## src/rtl/ofdm_delay_corr_if.sv

```systemverilog
// Sample-in / correlation-out bundle for ofdm_delay_corr.
// opow exists only when DELAY_CORR_POWER_EN is defined.
interface ofdm_delay_corr_if #(
  parameter int pIDAT_W = 12,
  parameter int pODAT_W = 24
);
  logic                      ival;
  logic signed [pIDAT_W-1:0] idat_re;
  logic signed [pIDAT_W-1:0] idat_im;
  logic                      oval;
  logic signed [pODAT_W-1:0] odat_re;
  logic signed [pODAT_W-1:0] odat_im;
`ifdef DELAY_CORR_POWER_EN
  logic        [pODAT_W-1:0] opow;

  modport master (output ival, idat_re, idat_im, input oval, odat_re, odat_im, opow);
  modport slave  (input ival, idat_re, idat_im, output oval, odat_re, odat_im, opow);
`else
  modport master (output ival, idat_re, idat_im, input oval, odat_re, odat_im);
  modport slave  (input ival, idat_re, idat_im, output oval, odat_re, odat_im);
`endif
endinterface

```

## src/rtl/ofdm_delay_corr.sv

```systemverilog
// Sliding delay-and-correlate R[n] = sum x[n-k]*conj(x[n-k-pDELAY]) over pWIN lags.
// Optional feature macro DELAY_CORR_POWER_EN adds opow = moving sum of |x[n-D]|^2.
module ofdm_delay_corr #(
  parameter int pIDAT_W = 12,
  parameter int pDELAY  = 16,
  parameter int pWIN    = 16,
  parameter int pODAT_W = 24,
  parameter int pSHIFT  = 5
) (
  input logic             iclk,
  input logic             ireset,
  input logic             iclkena,
  ofdm_delay_corr_if.slave bus
);

  localparam int PW    = 2*pIDAT_W + 1;
  localparam int AW    = PW + $clog2(pWIN);
  localparam int PRIME = pDELAY + pWIN - 1;
  localparam int CW    = $clog2(PRIME + 1);
  localparam int DW    = (pDELAY > 1) ? $clog2(pDELAY) : 1;
  localparam int WW    = $clog2(pWIN);

  localparam logic signed [AW-1:0] OMAX = AW'((longint'(1) <<< (pODAT_W-1)) - 1);
  localparam logic signed [AW-1:0] OMIN = -OMAX - AW'(1);

  function automatic logic [pODAT_W-1:0] sat_s(input logic signed [AW-1:0] v);
    logic signed [AW-1:0] s;
    s = v >>> pSHIFT;
    if (s > OMAX)      return {1'b0, {(pODAT_W-1){1'b1}}};
    else if (s < OMIN) return {1'b1, {(pODAT_W-1){1'b0}}};
    else               return s[pODAT_W-1:0];
  endfunction

  // S1: delay line and sample registers
  logic signed [pIDAT_W-1:0] dly_re [pDELAY];
  logic signed [pIDAT_W-1:0] dly_im [pDELAY];
  logic [DW-1:0]             dptr;
  logic [CW-1:0]             cnt;
  logic signed [pIDAT_W-1:0] a_re, a_im, b_re, b_im;
  logic                      v1, z1, pr1;

  always_ff @(posedge iclk) begin
    if (ireset) begin
      for (int i = 0; i < pDELAY; i++) begin
        dly_re[i] <= '0;
        dly_im[i] <= '0;
      end
      dptr <= '0;
      cnt  <= '0;
      a_re <= '0;
      a_im <= '0;
      b_re <= '0;
      b_im <= '0;
      v1   <= 1'b0;
      z1   <= 1'b0;
      pr1  <= 1'b0;
    end else if (iclkena) begin
      v1 <= bus.ival;
      if (bus.ival) begin
        a_re         <= bus.idat_re;
        a_im         <= bus.idat_im;
        b_re         <= dly_re[dptr];
        b_im         <= dly_im[dptr];
        dly_re[dptr] <= bus.idat_re;
        dly_im[dptr] <= bus.idat_im;
        dptr         <= (dptr == DW'(pDELAY-1)) ? '0 : dptr + DW'(1);
        z1           <= (cnt < CW'(pDELAY));
        pr1          <= (cnt == CW'(PRIME));
        if (cnt != CW'(PRIME)) cnt <= cnt + CW'(1);
      end
    end
  end

  // S2: conjugate product, full precision
  logic signed [PW-1:0] p_re, p_im;
  logic                 v2, pr2;

  always_ff @(posedge iclk) begin
    if (ireset) begin
      p_re <= '0;
      p_im <= '0;
      v2   <= 1'b0;
      pr2  <= 1'b0;
    end else if (iclkena) begin
      v2  <= v1;
      pr2 <= pr1;
      if (v1) begin
        if (z1) begin
          p_re <= '0;
          p_im <= '0;
        end else begin
          p_re <= PW'(a_re) * PW'(b_re) + PW'(a_im) * PW'(b_im);
          p_im <= PW'(a_im) * PW'(b_re) - PW'(a_re) * PW'(b_im);
        end
      end
    end
  end

  // S3: moving sum via product history; output is the updated sum
  logic signed [PW-1:0] pb_re [pWIN];
  logic signed [PW-1:0] pb_im [pWIN];
  logic [WW-1:0]        wptr;
  logic signed [AW-1:0] acc_re, acc_im, nacc_re, nacc_im;

  always_comb begin
    nacc_re = acc_re + AW'(p_re) - AW'(pb_re[wptr]);
    nacc_im = acc_im + AW'(p_im) - AW'(pb_im[wptr]);
  end

  always_ff @(posedge iclk) begin
    if (ireset) begin
      for (int i = 0; i < pWIN; i++) begin
        pb_re[i] <= '0;
        pb_im[i] <= '0;
      end
      wptr        <= '0;
      acc_re      <= '0;
      acc_im      <= '0;
      bus.oval    <= 1'b0;
      bus.odat_re <= '0;
      bus.odat_im <= '0;
    end else if (iclkena) begin
      bus.oval <= v2 & pr2;
      if (v2) begin
        pb_re[wptr] <= p_re;
        pb_im[wptr] <= p_im;
        wptr        <= wptr + WW'(1);
        acc_re      <= nacc_re;
        acc_im      <= nacc_im;
        bus.odat_re <= sat_s(nacc_re);
        bus.odat_im <= sat_s(nacc_im);
      end
    end
  end

`ifdef DELAY_CORR_POWER_EN
  localparam logic [AW-1:0] UMAX = AW'((longint'(1) << pODAT_W) - 1);

  function automatic logic [pODAT_W-1:0] sat_u(input logic [AW-1:0] v);
    logic [AW-1:0] s;
    s = v >> pSHIFT;
    if (s > UMAX) return {pODAT_W{1'b1}};
    else          return s[pODAT_W-1:0];
  endfunction

  logic [PW-1:0] pw;
  logic [PW-1:0] pb_pw [pWIN];
  logic [AW-1:0] acc_pw, nacc_pw;

  always_ff @(posedge iclk) begin
    if (ireset) begin
      pw <= '0;
    end else if (iclkena && v1) begin
      pw <= z1 ? '0 : PW'(PW'(b_re) * PW'(b_re) + PW'(b_im) * PW'(b_im));
    end
  end

  // Result is never negative, so unsigned wrap of the add/subtract is exact.
  always_comb nacc_pw = acc_pw + AW'(pw) - AW'(pb_pw[wptr]);

  always_ff @(posedge iclk) begin
    if (ireset) begin
      for (int i = 0; i < pWIN; i++) pb_pw[i] <= '0;
      acc_pw   <= '0;
      bus.opow <= '0;
    end else if (iclkena && v2) begin
      pb_pw[wptr] <= pw;
      acc_pw      <= nacc_pw;
      bus.opow    <= sat_u(nacc_pw);
    end
  end
`endif

endmodule
```

## src/flat_wrapper.sv

```systemverilog
// flat-port wrapper written by rule: the top's interface ports become plain ports
module ofdm_delay_corr_flat 
#(
  parameter int pIDAT_W = 12,
  parameter int pDELAY  = 16,
  parameter int pWIN    = 16,
  parameter int pODAT_W = 24,
  parameter int pSHIFT  = 5
)
  (iclk, ireset, iclkena, bus_ival, bus_idat_re, bus_idat_im, bus_oval, bus_odat_re, bus_odat_im);
  ofdm_delay_corr_if #(.pIDAT_W(pIDAT_W), .pODAT_W(pODAT_W)) bus_i ();
  input logic iclk;
  input logic ireset;
  input logic iclkena;
  input wire logic [$bits(bus_i.ival)-1:0] bus_ival;
  input wire logic [$bits(bus_i.idat_re)-1:0] bus_idat_re;
  input wire logic [$bits(bus_i.idat_im)-1:0] bus_idat_im;
  output wire logic [$bits(bus_i.oval)-1:0] bus_oval;
  output wire logic [$bits(bus_i.odat_re)-1:0] bus_odat_re;
  output wire logic [$bits(bus_i.odat_im)-1:0] bus_odat_im;
  assign bus_i.ival = bus_ival;
  assign bus_i.idat_re = bus_idat_re;
  assign bus_i.idat_im = bus_idat_im;
  assign bus_oval = bus_i.oval;
  assign bus_odat_re = bus_i.odat_re;
  assign bus_odat_im = bus_i.odat_im;
  ofdm_delay_corr #(.pIDAT_W(pIDAT_W), .pDELAY(pDELAY), .pWIN(pWIN), .pODAT_W(pODAT_W), .pSHIFT(pSHIFT)) u_core (.iclk(iclk), .ireset(ireset), .iclkena(iclkena), .bus(bus_i));
endmodule
```

## config.mk

```make
export PLATFORM = ihp-sg13g2
export DESIGN_NAME = ofdm_delay_corr_flat
export DESIGN_NICKNAME = d
export VERILOG_FILES = /design/src/rtl/ofdm_delay_corr_if.sv /design/src/rtl/ofdm_delay_corr.sv /design/src/flat_wrapper.sv
export SDC_FILE = /design/constraint.sdc
export NUM_CORES = 2
export LEC_CHECK = 0
export ABC_AREA = 1
export BUFFER_PORTS_ARGS = -buffer_cell sg13g2_buf_4
export CORE_MARGIN = 24
export CORE_UTILIZATION = 30
export CTS_CLUSTER_SIZE = 8
export DETAILED_ROUTE_END_ITERATION = 8
export PLACE_DENSITY = 0.48
export SLEW_MARGIN = 10
export SYNTH_ARGS = -nofsm -noshare
export SYNTH_HDL_FRONTEND = slang
export SYNTH_SLANG_ARGS = --single-unit
```

## constraint.sdc

```tcl
create_clock -name iclk -period 9.7 [get_ports iclk]
set_input_delay 1.94 -clock iclk [delete_from_list [all_inputs] [get_ports iclk]]
set_output_delay 1.94 -clock iclk [all_outputs]
set_load 0.02 [all_outputs]
```

==> summary.txt <==
STA
  – RSZ-0062 raised after global routing: no
  – Max-fanout violation count: 0
  – Slew of the pin with the lowest slew margin: 1.02 ns
  – TNS Setup: 0 ns
  – Fmax: approximately 0.18 GHz
  – Min Clock Period, post-route: 5.70 ns
  – Final number of max-transition violations: 0
  – Hold Vio Cnt, Final: 0
  – Period utilization: 0.587
  – Layout Skew: 0.0195 ns
  – Final setup vio count: 0
  – Relative slew slack: 0.595

Worst setup path
  – RR Endpoint: u_core.acc_re[24]
  – Critical path class: flip-flop to flip-flop
  – Crit-path max cell delay: 0.31 ns
  – Crit path DAT: 6.01 ns
  – Depth of the most critical reg-to-reg path: 42
  – Crit path capture type: flip-flop
  – Critical-path maximum fanout: 8
  – Worst EP required: 10.01 ns
  – Slowest CP cell: o21ai_1
  – Worst reg2reg setup slack: 4.00 ns
  – CP most frequent cell: buf_1
  – Worst setup SP type: flip-flop

Global routing
  – Vias in the first global route: 82.7k
  – Initial antenna violation count: 0
  – Gr ovfl total: 0
  – Largest net degree at the start of global routing: 9
  – First-pass GRT wire length: 629 mm
  – Total GRT Usage: 0.0855

Detailed routing
  – Vias: around 80k
  – Antenna Nets Post-Route: 0
  – WL final: roughly 430 mm
  – Initial DRT Pass Iterations: 5
  – Avg WL per Cell: about 31 um
  – Vias/cell: 5.78
  – DRC: 0
  – 1st-iter DRT viols: 3,539

Cells and area
  – Ant. Diodes: 0
  – Non-filler cells, final: 14.2k
  – Share of cells above drive strength 1: 0.0407
  – Register area: 65,900 um^2
  – Footprint of the multi-input gates: around 86,000 um^2
  – Layout Utilization: 0.334
  – Nets: 14.2k
  – Fill cell count: 37.4k
  – Post-Layout Inst Area: 186,000 um^2
  – Area delta synth->final: 10.5%

Floorplan
  – Core area: 558,000 um^2
  – N_taps: 0
  – FP Rows: 197
  – Die ar.: 635,000 um^2
  – Die W: 797 um
  – Initial Utilization: 0.302
  – Die Ht: 797 um
  – Ports: 77

Synth
  – Post-synth top area share: 0.392
  – Sequential-to-total area share from yosys stat: 0.392
  – Syn Inst Count: 12.5k
  – Cell variety after synth: 36
  – Post-Syn Area: ~170,000 um^2
  – Count leader, synth: nand2_1
  – Top_reg_cell synth: dfrbpq_1
  – Synth cell count leaders: 2,624 x nand2_1, 1,663 x o21ai_1, 1,346 x dfrbpq_1, 920 x inv_1, 902 x a21oi_1
  – YS warnings: 1
  – Top post-synthesis cells by area: dfrbpq_1 39%, nand2_1 11%, o21ai_1 9.0%
  – Syn Area/Cell: 13.4 um^2
  – Post-synthesis register bit count: 1,346
  – Synth area leader: dfrbpq_1

Worst hold path
  – Worst Hold Path EP: u_core.acc_im[0]
  – Hold Path Origin: u_core.acc_im[0]
  – Tightest Hold Check Type: flip-flop to flip-flop
  – Worst Hold Depth: 2

Power
  – Sw Share: 0.206
  – P_int: 11.6 mW
  – PD cells: 78.4 nW/um^2
  – Clock network fraction of total power: 0.364
  – Gate power share: 0.114
  – Lkg Pwr: 23,800 nW
  – Worst vdd ir: between 0.003 and 0.004 V
  – Power share of the sequential group: 0.522
  – Switch Pwr: 3.00 mW

Placed design
  – Placer Congestion: 0.470
  – Post-DP Area: ~180,000 um^2
  – Placed insts: 14.0k
  – Input/output buffers: 76
  – Post-detail-place hpwl: 345 mm

Clock network
  – CTS tree: done
  – Clk pin slew, worst setup/hold paths: 0.03 ns
  – Clock Latency Late Sink: 0.45 ns
  – Clock sinks: 1,346
  – H-tree lvl count: 5
  – Longest Clk Path Bufs: 4
  – # Post-CTS Setup Buffers: 0
  – Post-CTS Hold Buffers: 0
  – Post-CTS sizing: 0
  – Clk root buf: buf_16
  – CTS buffer count: a little over 200

Flow run
  – Max-cap viol count: 0

Status
  – Status: finished, final reports clean
==> registers in the layout, summed over array words and instances, names as in the netlist, named ones only <==
| name | count |
|---|---|
| u_core.v2 | 1 |
| u_core.dptr | 4 |
| u_core.b_re | 12 |
| u_core.pr2 | 1 |
| u_core.acc_im | 29 |
| u_core.p_re | 25 |
| u_core.a_re | 12 |
| u_core.p_im | 24 |
| u_core.acc_re | 29 |
| u_core.dly_re | 192 |
| u_core.bus.oval | 1 |
| u_core.dly_im | 192 |
| u_core.pb_re | 400 |
| u_core.a_im | 12 |
| u_core.pb_im | 384 |
| u_core.wptr | 4 |
| u_core.z1 | 1 |
| u_core.b_im | 12 |
| u_core.cnt | 5 |
| u_core.v1 | 1 |
| u_core.pr1 | 1 |
==> per-layer routing <==
metal / share of wire / vias to the layer above / global-route usage / wire [um]
Metal3: 0.45 / 1145 / 0.144 / 198000
Metal1: - / 43400 / - / -
Metal2: 0.52 / 37600 / 0.201 / 227000
Metal4: 0.023 / 8 / 0.00158 / 10200
Metal5: 0.00013 / - / 0 / 57
==> placed cells by master (no fill, tap or decap), types with 23 or more instances in the layout <==
cell type / n
nand2_1: 2624
o21ai_1: 1663
dfrbpq_1: 1346
tiehi: 1346
buf_1: 1020
inv_1: 920
a21oi_1: 902
xnor2_1: 822
nor2_1: 650
nand3_1: 633
xor2_1: 396
nand2b_1: 355
a22oi_1: 258
nor2b_1: 244
buf_16: 229
nand2_2: 200
and2_1: 123
a21o_1: 114
nor3_1: 108
buf_4: 76
or2_1: 50
nand3b_1: 35
inv_2: 23
==> critical path, delay by kind of cell, from the launching register on <==
| kind | cells | cell delay [ns] |
|---|---|---|
| xor+xnor | 3 | 0.43 |
| simple gates | 21 | 1.81 |
| buf+inv | 12 | 2.23 |
| compound gates | 6 | 0.84 |
| flops | 1 | 0.26 |
==> layout make-up <==
class                      count  share of cell area
clock buffer                 229              0.0558
timing repair buffer        1096              0.0457
sequential                  1346               0.354
multi-input combinational   9243               0.463
inverter                     950              0.0282
clock inverter                 2           0.0000975
tie                         1346              0.0525
==> cell families (layout without fill, tap and decap cells) <==
family | count (synthesis) | count (layout) | synth area share
AO/OA/AOI/OAI | 2959 | 2959 | 0.165
buffers and inverters | 1944 | 2277 | 0.0966
flip-flops | 1346 | 1346 | 0.392
XOR/XNOR | 1218 | 1218 | 0.105
AND/OR/NAND/NOR | 5066 | 5066 | 0.241
other | 1 | 1346 | 0.0000431
==> through the flow <==
step / setup WS [ns] / hold WS, ns / total power [mW]
floorplan: 6.17 / 0.260 / 8.96
global placement: 4.07 / 0.275 / 9.35
detailed placement: 4.05 / 0.279 / 9.36
CTS: 4.04 / 0.287 / 14.6
global route: 3.38 / 0.296 / 15.0
finish: 4.00 / 0.282 / 14.6
==> how the worst max path moves through the flow <==
stage,to,slack (ns),cells past startpoint
floorplan,u_core.p_re[23],6.17,37
global placement,u_core.acc_im[28],4.07,48
detailed placement,u_core.acc_re[24],4.05,42
CTS,u_core.acc_re[24],4.04,42
global route,u_core.acc_re[24],3.38,42
finish,u_core.acc_re[24],4.00,42
==> power by group through the flow <==
stage                     sequential [mW]  combinational [mW]  clock, mW
after floorplan                      7.64                1.32          0
after global placement               7.68                1.68          0
after detailed placement             7.68                1.68          0
after CTS                            7.61                1.68       5.32
after global routing                 7.62                1.88       5.53
final                                7.61                1.67       5.31
Note: power is estimated with default switching activity, not from simulation.
